<file path="src/rtl/alu_seq_pkg.sv">
// Shared types and field positions for the ALU command sequencer.
// Opcode, FSM state, flag indices and opcode byte layout.
package alu_seq_pkg;

  typedef enum logic [2:0] {
    OP_ADD,
    OP_SUB,
    OP_AND,
    OP_OR,
    OP_XOR,
    OP_SHL,
    OP_SHR,
    OP_MUL
  } op_e;

  typedef enum logic [2:0] {
    S_IDLE,
    S_GET_A,
    S_GET_B,
    S_EXEC,
    S_MUL,
    S_OUT
  } state_e;

  localparam int FLAG_C = 0;
  localparam int FLAG_Z = 1;
  localparam int FLAG_V = 2;

  localparam int OPC_OP_LSB  = 0;
  localparam int OPC_OP_MSB  = 2;
  localparam int OPC_USE_ACC = 3;

endpackage

</file>
<file path="src/rtl/alu_comb.sv">
// Single-cycle ALU ops (add/sub/logic/shift).
// Produces the result plus overflow and carry/borrow.
module alu_comb
  import alu_seq_pkg::*;
#(
  parameter int WIDTH = 8
) (
  input  op_e              i_op,
  input  logic [WIDTH-1:0] i_a,
  input  logic [WIDTH-1:0] i_b,
  output logic [WIDTH-1:0] o_y,
  output logic             o_v,
  output logic             o_c
);

  localparam int MSB = WIDTH - 1;

  logic [WIDTH:0]   w_wide;
  logic [WIDTH-1:0] w_y;
  logic             w_v;
  logic             w_c;
  logic [2:0]       w_sh;

  assign w_sh = i_b[2:0];

  // Select the operation; the extra wide bit carries C out of add/sub/shift.
  always_comb begin
    w_wide = '0;
    w_y    = '0;
    w_v    = 1'b0;
    w_c    = 1'b0;
    unique case (i_op)
      OP_ADD: begin
        w_wide = {1'b0, i_a} + {1'b0, i_b};
        w_y    = w_wide[WIDTH-1:0];
        w_c    = w_wide[WIDTH];
        w_v    = (i_a[MSB] == i_b[MSB]) &&
                 (w_y[MSB] != i_a[MSB]);
      end
      OP_SUB: begin
        w_wide = {1'b0, i_a} - {1'b0, i_b};
        w_y    = w_wide[WIDTH-1:0];
        w_c    = w_wide[WIDTH];
        w_v    = (i_a[MSB] != i_b[MSB]) &&
                 (w_y[MSB] != i_a[MSB]);
      end
      OP_AND: w_y = i_a & i_b;
      OP_OR:  w_y = i_a | i_b;
      OP_XOR: w_y = i_a ^ i_b;
      OP_SHL: begin
        w_wide = {1'b0, i_a} << w_sh;
        w_y    = w_wide[WIDTH-1:0];
        w_c    = w_wide[WIDTH];
      end
      OP_SHR: begin
        w_wide = {i_a, 1'b0} >> w_sh;
        w_y    = w_wide[WIDTH:1];
        w_c    = w_wide[0];
      end
      default: begin
        w_y = '0;
      end
    endcase
  end

  assign o_y = w_y;
  assign o_v = w_v;
  assign o_c = w_c;

endmodule

</file>
<file path="src/rtl/alu_seq_ctrl.sv">
// Byte-stream command sequencer for the 8-bit ALU datapath.
// Collects opcode/operands, runs ALU or shift-add MUL, returns result.
module alu_seq_ctrl
  import alu_seq_pkg::*;
#(
  parameter int WIDTH = 8
) (
  input  logic             clk,
  input  logic             rst,
  input  logic             in_valid,
  output logic             in_ready,
  input  logic [WIDTH-1:0] in_data,
  output logic             res_valid,
  input  logic             res_ready,
  output logic [WIDTH-1:0] res_data,
  output logic [2:0]       res_flags,
  output logic             busy
);

  localparam int CW = (WIDTH > 1) ? $clog2(WIDTH) : 1;
  localparam logic [CW-1:0] CNT_LAST = CW'(WIDTH - 1);

  state_e             r_state;
  op_e                r_op;
  logic [WIDTH-1:0]   r_a;
  logic [WIDTH-1:0]   r_b;
  logic [WIDTH-1:0]   r_acc;
  logic [WIDTH-1:0]   r_res;
  logic [2:0]         r_flags;
  logic [CW-1:0]      r_cnt;
  logic [2*WIDTH-1:0] r_prod;

  logic [WIDTH-1:0]   w_y;
  logic               w_v;
  logic               w_c;
  logic [2:0]         w_flags;
  logic [WIDTH:0]     w_sum;
  logic [2*WIDTH-1:0] w_step;
  logic [2:0]         w_mflags;

  alu_comb #(.WIDTH(WIDTH)) u_alu (
    .i_op (r_op),
    .i_a  (r_a),
    .i_b  (r_b),
    .o_y  (w_y),
    .o_v  (w_v),
    .o_c  (w_c)
  );

  // Pack ALU flags and form one shift-add step of the multiplier.
  always_comb begin
    w_flags         = '0;
    w_flags[FLAG_V] = w_v;
    w_flags[FLAG_Z] = (w_y == '0);
    w_flags[FLAG_C] = w_c;
    w_sum  = {1'b0, r_prod[2*WIDTH-1:WIDTH]}
           + (r_prod[0] ? {1'b0, r_a} : '0);
    w_step = {w_sum, r_prod[WIDTH-1:1]};
    w_mflags         = '0;
    w_mflags[FLAG_Z] = (w_step[WIDTH-1:0] == '0);
    w_mflags[FLAG_C] = |w_step[2*WIDTH-1:WIDTH];
  end

  // Command FSM with operand capture, MUL iteration and result hold.
  always_ff @(posedge clk or posedge rst) begin
    if (rst) begin
      r_state <= S_IDLE;
      r_op    <= OP_ADD;
      r_a     <= '0;
      r_b     <= '0;
      r_acc   <= '0;
      r_res   <= '0;
      r_flags <= '0;
      r_cnt   <= '0;
      r_prod  <= '0;
    end else begin
      unique case (r_state)
        S_IDLE: begin
          if (in_valid) begin
            r_op <= op_e'(in_data[OPC_OP_MSB:OPC_OP_LSB]);
            if (in_data[OPC_USE_ACC]) begin
              r_a     <= r_acc;
              r_state <= S_GET_B;
            end else begin
              r_state <= S_GET_A;
            end
          end
        end
        S_GET_A: begin
          if (in_valid) begin
            r_a     <= in_data;
            r_state <= S_GET_B;
          end
        end
        S_GET_B: begin
          if (in_valid) begin
            r_b     <= in_data;
            r_prod  <= {{WIDTH{1'b0}}, in_data};
            r_cnt   <= '0;
            r_state <= (r_op == OP_MUL) ? S_MUL : S_EXEC;
          end
        end
        S_EXEC: begin
          r_res   <= w_y;
          r_flags <= w_flags;
          r_acc   <= w_y;
          r_state <= S_OUT;
        end
        S_MUL: begin
          r_prod <= w_step;
          r_cnt  <= r_cnt + 1'b1;
          if (r_cnt == CNT_LAST) begin
            r_res   <= w_step[WIDTH-1:0];
            r_flags <= w_mflags;
            r_acc   <= w_step[WIDTH-1:0];
            r_state <= S_OUT;
          end
        end
        S_OUT: begin
          if (res_ready) r_state <= S_IDLE;
        end
        default: r_state <= S_IDLE;
      endcase
    end
  end

  assign in_ready  = (r_state == S_IDLE) ||
                     (r_state == S_GET_A) ||
                     (r_state == S_GET_B);
  assign res_valid = (r_state == S_OUT);
  assign busy      = (r_state != S_IDLE);
  assign res_data  = r_res;
  assign res_flags = r_flags;

endmodule

</file>
<file path="config.mk">
export PLATFORM = ihp-sg13g2
export DESIGN_NAME = alu_seq_ctrl
export DESIGN_NICKNAME = d
export VERILOG_FILES = /design/src/rtl/alu_seq_pkg.sv /design/src/rtl/alu_comb.sv /design/src/rtl/alu_seq_ctrl.sv
export SDC_FILE = /design/constraint.sdc
export NUM_CORES = 1
export LEC_CHECK = 0
export BUFFER_PORTS_ARGS = -buffer_cell sg13g2_buf_4
export CAP_MARGIN = 20
export CORE_ASPECT_RATIO = 1.75
export CORE_UTILIZATION = 45
export DETAILED_ROUTE_END_ITERATION = 10
export PLACE_DENSITY = 0.74
export SYNTH_ARGS = -nofsm -noshare
export SYNTH_HDL_FRONTEND = slang
export SYNTH_SLANG_ARGS = --single-unit
</file>
<file path="constraint.sdc">
create_clock -name clk -period 2.1 [get_ports clk]
set_clock_uncertainty 0.15 [all_clocks]
set_input_delay 0.21 -clock clk [delete_from_list [all_inputs] [get_ports clk]]
set_output_delay 0.21 -clock clk [all_outputs]
set_load 0.005 [all_outputs]
</file>
==> impl_metrics.tcl, run 1 <==
set metrics [dict create \
    fmax_mhz 485 \
    yosysTopAreaCellShare 0.311 \
    tritoncts "built" \
    clk_latency_ns 0.18 \
    io_buffers 25 \
    cap_violations 0 \
    period_needed_ns 2.06 \
    leakage_uw 0.584 \
    yosysWarnings 1 \
    syn_inst 627 \
    synth-main-ff-cell "dfrbpq_1" \
    drive_above_1_share 0.0789 \
    holdBufCountCts 0 \
    grt_overflow 0 \
    synth_top_area_cell "dfrbpq_1" \
    yosys.cell_types.count 32 \
    grt_setup_unrepaired "true" \
    power_density_nw_per_um2 762 \
    drcViolationCount 0 \
    layout_setup_ws_ns 0.0375 \
    grt_pass1_wl_um 31300 \
    synth_most_common_cell "o21ai_1" \
    worstPathRequired_ns 2.01 \
    drv_fanout 0 \
    clockBufferDepth 2 \
    syn_area_um2 8200 \
    setup_violations 0 \
    end_kind "register" \
    antennaDiodeCount 0 \
    crit_chain "buf_2 > and2_1 > a221oi_1 > buf_2 > o21ai_1 > xor2_1 > a21oi_1 > o21ai_1 > nor4_1 > and4_1 > a21o_1" \
    clkSlewWorstSetupHoldPaths_ns 0.03 \
    hold_viol_final 0 \
    critPathSlowestCell "a221oi_1" \
    dpl.hpwl_um 17000 \
    drtIter0Drc 551 \
    worst_slew_pin_slew_ns 0.404 \
    post-route-period-util 0.982 \
    antenna_found_initial 0 \
    root_buffer "buf_8" \
    wl_per_cell_um 29.3 \
    io_pins 26 \
    postPlaceCellArea_um2 8720 \
    ant_nets 0 \
    fp-row-count 46 \
    area_growth_pct 9.72 \
    die_w_um 137 \
    synth_seq_cells 52 \
    r2r_setup_slack_ns 0.04 \
    relSlewSlack 0.839 \
    status "complete, no violations" \
    critPathMaxFanout 6 \
    numCtsBuffers 9 \
    wl_um 20400 \
    gp_congestion 0.534 \
    critPathMaxStageDelay_ns 0.22 \
    die_height_um 214 \
    report.final.slew_viol_count 0 \
    grt_max_degree 9 \
    synth_common_cells "o21ai_1, nand2_1, buf_1, dfrbpq_1, nor2_1" \
    start_kind "register" \
    place_ws_ns 0.00499 \
    taps 0 \
    dr_total_vias 5201 \
    grt_pass1_vias 4547 \
    nets 707 \
    start_util 0.463 \
    grtUsageTotal 0.0946 \
    viasPerCell 7.46 \
    design_area_um2 8990 \
    cp_top_family "compound AO/OA/AOI/OAI gates" \
    avgSynthCellArea_um2 13.1 \
    cts_sinks 52 \
    yosysSeqAreaShare 0.311 \
    dieArea_um2 29300 \
    syn-num-nets 639 \
    critical_path_buf_inv_count 2 \
    htree_num_levels 3 \
    criticalPathCategory "reg2reg" \
    vdd_drop_max_mv 8.15 \
    dr.pass1.iters 4 \
    cp_data_arrival_time_ns 1.97 \
    core_um2 17700 \
    yosys-top-cells-area "dfrbpq_1, o21ai_1, nand2_1" \
    hp-class "in2reg" \
]
==> final timing paths <==
kind                       cells after the start        start      endpoint
max reg2reg                                   11       r_a[0]  res_flags[1]
max in group asynchronous                      4          rst       r_op[0]
min in group asynchronous                      3          rst    r_prod[14]
min                                            3   in_data[2]        r_b[2]
max                                           11       r_a[0]  res_flags[1]
min reg2reg                                    2  res_data[2]   res_data[2]
==> per-stage QoR <==
| stage | setup TNS, ns | utilization | cells | hold WS (ns) | total power [uW] |
|---|---|---|---|---|---|
| 2_1_floorplan | 0 | - | 627 | 0.133 | 5000 |
| 3_3_place_gp | 0 | 0.493 | 681 | 0.151 | 6050 |
| 3_5_place_dp | 0 | 0.493 | 681 | 0.156 | 6140 |
| 4_1_cts | 0 | 0.506 | 694 | 0.0627 | 6730 |
| 5_1_grt | -0.0545 | 0.508 | 697 | 0.0715 | 7250 |
| 6_report | 0 | 0.508 | 697 | 0.0742 | 6860 |
==> cells by family after synthesis <==
| logic type | after synthesis | synth area share |
|---|---|---|
| AO/OA/AOI/OAI | 184 | 0.229 |
| XOR/XNOR | 24 | 0.0425 |
| buffers and inverters | 82 | 0.0759 |
| flip-flops | 52 | 0.311 |
| multiplexers | 26 | 0.0697 |
| AND/OR/NAND/NOR | 259 | 0.272 |
==> worst reg2reg max path, stage by stage, from the launching register on <==
cell	delay (ns)
dfrbpq_1	0.19
buf_2	0.11
and2_1	0.10
a221oi_1	0.22
buf_2	0.17
o21ai_1	0.13
xor2_1	0.15
a21oi_1	0.11
o21ai_1	0.10
nor4_1	0.22
and4_1	0.20
a21o_1	0.10
==> timing repair <==
item,CTS,global route
setup buffers,0,3
endpoints found under the setup margin,0,5
resized for setup,0,8
==> placed cells by master (no fill, tap or decap), types with 5 or more instances in the layout <==
cell      synthesis  routed
or2_1             9       9
inv_1            25      29
mux4_1            5       5
and2_1           24      24
xor2_1            8       8
buf_2             1      16
buf_8             2       9
mux2_1           21      21
xnor2_1          16      16
nor2_1           52      51
buf_4             0      26
o21ai_1          82      82
nand2b_1         12      12
nor3_1           30      30
nand2_1          69      69
a221oi_1         20      20
a22oi_1          20      20
buf_1            52      71
nor4_1            6       6
nand4_1           5       5
a21o_1           18      18
dfrbpq_1         52      52
nor2b_1          18      18
a21oi_1          44      44
nand3_1          17      17
==> report_power, final <==
group	total (uW)	switching, uW	internal (uW)
Combinational	3960	2300	1660
Clock	563	242	321
Sequential	2340	371	1970
==> registers in the layout (all words and copies together), names as in the netlist <==
register   cells
r_prod        16
r_a            8
r_b            8
res_data       8
r_cnt          3
r_op           3
r_state        3
res_flags      3
==> layout make-up <==
type	count	area, um2
inverter	26	143
timing repair buffer	113	1040
fill	1064	8700
clock inverter	4	21.8
multi-input combinational	493	5030
sequential	52	2550
clock buffer	9	212
==> per-layer routing <==
metal | up-vias | part of all wire | track usage | routed length (um)
Metal5 | - | 0.0017 | 0 | 34
Metal4 | 10 | 0.15 | 0.0182 | 3040
Metal3 | 394 | 0.34 | 0.106 | 6920
Metal2 | 2405 | 0.51 | 0.282 | 10500
Metal1 | 2392 | - | - | -
Note: power is estimated with default switching activity, not from simulation.
==> run 2: changes to the inputs <==
--- a/config.mk
+++ b/config.mk
@@ -10,7 +10,6 @@
 export CORE_ASPECT_RATIO = 1.75
 export CORE_UTILIZATION = 45
 export DETAILED_ROUTE_END_ITERATION = 10
-export PLACE_DENSITY = 0.74
 export SYNTH_ARGS = -nofsm -noshare
 export SYNTH_HDL_FRONTEND = slang
 export SYNTH_SLANG_ARGS = --single-unit
==> run 2 against run 1 <==
Die area is the same. Non-clock buffer count increased by 2. Utilization is 0.23 points higher. Sequential share of layout area about the same. Clock-buffer cell count stayed put. Critical path depth unchanged. Routed wire length up 1.7%. Total power increased by 0.13%. Sequential power is essentially flat. Highest routed layer unchanged.
==> impl_metrics.tcl, run 2 (synthesized netlist as in run 1, its figures left out) <==
set metrics [dict create \
    clkSlewWorstSetupHoldPaths_ns 0.03 \
    grt_setup_unrepaired "false" \
    critPathMaxFanout 7 \
    critical_path_buf_inv_count 2 \
    io_pins 26 \
    fmax_mhz 503 \
    post-route-period-util 0.947 \
    core_um2 17700 \
    cp_data_arrival_time_ns 1.91 \
    cts_sinks 52 \
    wl_per_cell_um 29.8 \
    place_ws_ns -0.00280 \
    fp-row-count 46 \
    dr_total_vias 5098 \
    vdd_drop_max_mv 9.15 \
    report.final.slew_viol_count 0 \
    p_int_uw 3970 \
    leakage_uw 0.580 \
    min_delay_path_depth 3 \
    final_cells 699 \
    io_buffers 25 \
    root_buffer "buf_8" \
    area_growth_pct 10.2 \
    clk_latency_ns 0.18 \
    grt_max_degree 9 \
    postPlaceCellArea_um2 8680 \
    taps 0 \
    antenna_found_initial 0 \
    grt_pass1_vias 4631 \
    ff2ff_path_depth 11 \
    worst_slew_pin_slew_ns 0.402 \
    design_area_um2 9030 \
    gp_congestion 0.592 \
    viasPerCell 7.29 \
    power_frac_seq 0.340 \
    numCtsBuffers 9 \
    drcViolationCount 0 \
    relSlewSlack 0.840 \
    htree_num_levels 3 \
    combPwrFrac 0.575 \
    end_kind "register" \
    die_w_um 137 \
    largest_register_ffs 16 \
    final_cell_mix "o21ai_1, buf_1, nand2_1" \
    antennaDiodeCount 0 \
    die_height_um 214 \
    final_common_cell "o21ai_1" \
    switchingPower_uw 2900 \
    layout_setup_ws_ns 0.112 \
    power_uw 6870 \
    nFillCells 1082 \
    cp_common_cell "a221oi_1" \
    worstPathRequired_ns 2.02 \
    critPathSlowestCell "a221oi_1" \
    tritoncts "built" \
    period_needed_ns 1.99 \
    power_density_nw_per_um2 760 \
    clockBufferDepth 2 \
    cp.depth 11 \
    grt_pass1_wl_um 31800 \
    status "complete, no violations" \
    cap_violations 0 \
    largest-register "r_prod" \
    grtUsageTotal 0.0978 \
    drive_above_1_share 0.0830 \
    nets 709 \
    clkPwrFrac 0.085 \
    swShare 0.422 \
    placed_cells 676 \
    cp_top_family "compound AO/OA/AOI/OAI gates" \
    dieArea_um2 29300 \
    grt_overflow 0 \
    hp-class "in2reg" \
    crit_chain "nand2b_2 > a221oi_1 > buf_2 > o21ai_1 > a221oi_1 > buf_2 > and2_1 > o21ai_1 > xnor2_1 > a221oi_1 > a21o_1" \
    hold_viol_final 0 \
    dr.pass1.iters 4 \
    dpl.hpwl_um 17100 \
    ant_nets 0 \
    critPathMaxStageDelay_ns 0.21 \
    wl_um 20800 \
    drtIter0Drc 400 \
    start_util 0.463 \
    setup_violations 0 \
    drv_fanout 0 \
    criticalPathCategory "reg2reg" \
    start_kind "register" \
]
==> run 2: cell count changes in the layout (fill, tap and decap cells not counted) <==
cell and change:
buf_1 +6, buf_2 -7, buf_4 +3, dfrbpq_1 -6
dfrbpq_2 +6, inv_1 -1, inv_2 +1, nor2_1 +1
nor2_2 -1, nor3_1 -1, nor3_2 +1
==> run 2: timing repair <==
item                       4_1_cts  5_1_grt
setup endpoints to repair        1        4
pin swaps                        1       13
hold buffers                     0        0
setup buffers                    2        8
resized for setup                0       13
==> run 2: layer usage <==
metal	routed length, um	GRT usage
Metal2	11000	0.293
Metal5	31	0
Metal3	7290	0.111
Metal4	2440	0.0157
==> run 2: final cells by class <==
type	count	area, um2	share of cell area
multi-input cells	493	5030	0.557
flip-flops and latches	52	2560	0.283
repair buffers	115	1060	0.117
clock buffers	9	212	0.0235
inverters	26	145	0.0161
clock inverters	4	21.8	0.00241
==> run 2: worst paths after layout <==
check | start | to | slack, ns
min in group asynchronous | rst | r_b[3] | 0.22
setup reg to reg | r_a[1] | res_flags[1] | 0.11
max in group asynchronous | rst | r_op[1] | 1.07
hold reg to reg | r_cnt[1] | r_cnt[1] | 0.16
hold / removal | in_data[2] | r_b[2] | 0.07
setup / recovery | r_a[1] | res_flags[1] | 0.11
==> run 2: through the flow <==
stage                      util  hold WS [ns]  setup TNS, ns
final                     0.511        0.0699              0
after global routing      0.511        0.0539              0
after CTS                 0.505        0.0572              0
after detailed placement  0.491         0.158       -0.00280
after global placement    0.491         0.151              0
after floorplan               -         0.133              0
==> run 2: power by group through the flow <==
stage                     clock, uW  sequential [uW]  combinational (uW)
after floorplan                   0             2120                2880
after global placement            0             2330                3740
after detailed placement          0             2340                3790
after CTS                       590             2320                3820
after global routing            629             2390                4290
final                           583             2340                3950
==> run 2: worst min-delay path, delay by kind of cell <==
family / cells / cell delay, ns
buf+inv: 1 / 0.06
simple gates: 1 / 0.05
compound gates: 1 / 0.04
==> run 3: changes to the inputs <==
--- a/config.mk
+++ b/config.mk
@@ -5,6 +5,7 @@
 export SDC_FILE = /design/constraint.sdc
 export NUM_CORES = 1
 export LEC_CHECK = 0
+export ABC_AREA = 1
 export BUFFER_PORTS_ARGS = -buffer_cell sg13g2_buf_4
 export CAP_MARGIN = 20
 export CORE_ASPECT_RATIO = 1.75
==> run 3 against run 2 <==
First-iteration DRC count is 6.5% lower. Flip-flop and latch count stayed put. Hold slack worse by 0.0035 ns. Maximum frequency is 1.8% higher. Global-route usage is 1.0 points lower. Area after synthesis is 9.4% lower. Critical path depth is 5 higher. Setup slack better by 0.036 ns. Non-clock buffer count is 50 lower. Critical path type unchanged.
==> impl_metrics.tcl, run 3 <==
set metrics [dict create \
    yosysSeqAreaShare 0.343 \
    start_kind "register" \
    hp-class "in2reg" \
    final_cell_mix "nand2_1, inv_1, o21ai_1" \
    criticalPathCategory "reg2reg" \
    vdd_drop_max_mv 19.7 \
    cts_setup_buffers 0 \
    synth_seq_cells 52 \
    yosys-top-cells-area "dfrbpq_1, nand2_1, o21ai_1" \
    clkPwrFrac 0.098 \
    metal3_wirelength_um 6200 \
    largest-register "r_prod" \
    reg2reg_from "r_b[0]" \
    p_int_uw 3370 \
    combPwrFrac 0.516 \
    avgSynthCellArea_um2 12.3 \
    grt_setup_unrepaired "false" \
    drtIter0Drc 374 \
    start_util 0.463 \
    area_growth_pct 6.25 \
    root_buffer "buf_8" \
    worstPathRequired_ns 2.00 \
    post-route-period-util 0.930 \
    grt_max_degree 9 \
    relSlewSlack 0.846 \
    synth_simple_gate_area_share 0.340 \
    finalSetupTns_ns 0 \
    nFillCells 1015 \
    swShare 0.420 \
    syn_inst 603 \
    tritoncts "built" \
    dr_total_vias 4291 \
    top_layer "Metal5" \
    synth-main-ff-cell "dfrbpq_1" \
    die_height_um 205 \
    min_delay_path_depth 3 \
    synth_common_cells "nand2_1, inv_1, o21ai_1, nor2_1, a21oi_1" \
    min-delay-start "in_data[7]" \
    antennaDiodeCount 0 \
    io_buffers 25 \
    grtUsageTotal 0.0875 \
    synthMuxAreaShare 0.00489 \
    clockBufferDepth 2 \
    multi_input_area_um2 3980 \
    core_um2 16000 \
    routedLengthmetal2_um 9350 \
    wl_um 17000 \
    synth-xor-area-share 0.0156 \
    finish.utilization 0.492 \
    dr.pass1.iters 5 \
    gp_congestion 0.494 \
    hold_viol_final 0 \
    synth_comb_area_leader "simple AND/OR/NAND/NOR gates" \
    power_density_nw_per_um2 736 \
    cts_sinks 52 \
    whs_ns 0.0664 \
    power_uw 5810 \
    report.final.slew_viol_count 0 \
    end_kind "register" \
    r2r_setup_slack_ns 0.15 \
    syn-num-nets 615 \
    layout_setup_ws_ns 0.148 \
    yosysTopAreaCellShare 0.343 \
    holdBufCountCts 0 \
    grt_overflow 0 \
    yosys.cell_types.count 32 \
    syn_area_um2 7430 \
    reg2reg_to "res_flags[1]" \
    leakage_uw 0.538 \
    ctsResizeCount 0 \
    wl_per_cell_um 26.1 \
    drv_fanout 0 \
    fp-row-count 44 \
    setup_violations 0 \
    cap_violations 0 \
    place_ws_ns 0.181 \
    synth_most_common_cell "nand2_1" \
    numCtsBuffers 9 \
    dpl.hpwl_um 14000 \
    period_needed_ns 1.95 \
    drive_above_1_share 0.134 \
    largest_register_ffs 16 \
    fmax_mhz 512 \
    io_pins 26 \
    grt_pass1_vias 3954 \
    drcViolationCount 0 \
    ff2ff_path_depth 16 \
    switchingPower_uw 2440 \
    status "complete, no violations" \
    metal4WireLength_um 1450 \
    critPathMaxFanout 8 \
    clkSlewWorstSetupHoldPaths_ns 0.03 \
    final_common_cell "nand2_1" \
    cp_data_arrival_time_ns 1.86 \
    regArea_um2 2550 \
    yosysWarnings 1 \
    hold-path-endpoint "r_b[7]" \
    grt_pass1_wl_um 26200 \
    die_w_um 132 \
    power_frac_seq 0.386 \
    viasPerCell 6.59 \
    antenna_found_initial 0 \
    synth_compound_area_frac 0.175 \
    nets 661 \
    synth_top_area_cell "dfrbpq_1" \
    taps 0 \
    worst_slew_pin_slew_ns 0.386 \
    htree_num_levels 3 \
    clk_latency_ns 0.18 \
    ant_nets 0 \
    dieArea_um2 27100 \
]
run 3: through the flow:
step / instance area, um2 / cells
3_3_place_gp: 7660 / 638
6_report: 7890 / 651
4_1_cts: 7890 / 651
2_1_floorplan: 7430 / 603
3_5_place_dp: 7660 / 638
5_1_grt: 7890 / 651
run 3: per-layer routing:
layer   vias up  global-route usage
Metal5        -                   0
Metal4        4             0.00398
Metal3      208               0.112
Metal2     1966               0.252
Metal1     2113                   -
run 3: worst max-delay path by stage:
stage               startpoint      endpoint  slack (ns)  cells past startpoint
CTS                     r_b[0]  res_flags[1]        0.16                     16
global route            r_b[0]  res_flags[1]        0.02                     16
finish                  r_b[0]  res_flags[1]        0.15                     16
detailed placement      r_b[0]  res_flags[1]        0.18                     16
global placement        r_b[0]  res_flags[1]        0.17                     16
floorplan               r_b[1]   res_data[7]        0.55                     19
run 3: final cells by class:
class | count | share of cell area
multi-input combinational | 440 | 0.504
clock inverter | 4 | 0.00276
inverter | 81 | 0.0589
timing repair buffer | 65 | 0.0848
clock buffer | 9 | 0.0269
sequential | 52 | 0.323
run 3: power groups by stage:
stage	combinational (uW)	sequential [uW]	clock, uW
final	2990	2240	568
after global routing	3320	2290	613
after CTS	2980	2250	579
after detailed placement	2950	2260	0
after global placement	2920	2250	0
after floorplan	2390	2100	0
run 3: kinds of logic (layout without fill, tap and decap cells):
group | count (synthesis) | count (layout)
simple gates | 294 | 294
xor+xnor | 8 | 8
mux | 2 | 2
buf+inv | 111 | 159
flops | 52 | 52
compound gates | 136 | 136
run 3: critical path, cell delays in order, from the launching register on:
cell and delay (ns):
dfrbpq_1 0.20, buf_8 0.10, buf_1 0.12, nand2_1 0.05, inv_1 0.05, a21oi_1 0.13
a21oi_1 0.12, o21ai_1 0.06, nand4_1 0.21, nor2_1 0.09, nand2_1 0.09, nor2_1 0.09
nand2b_1 0.07, nor2_1 0.06, nor2b_2 0.12, nand2_2 0.06, a21oi_2 0.06
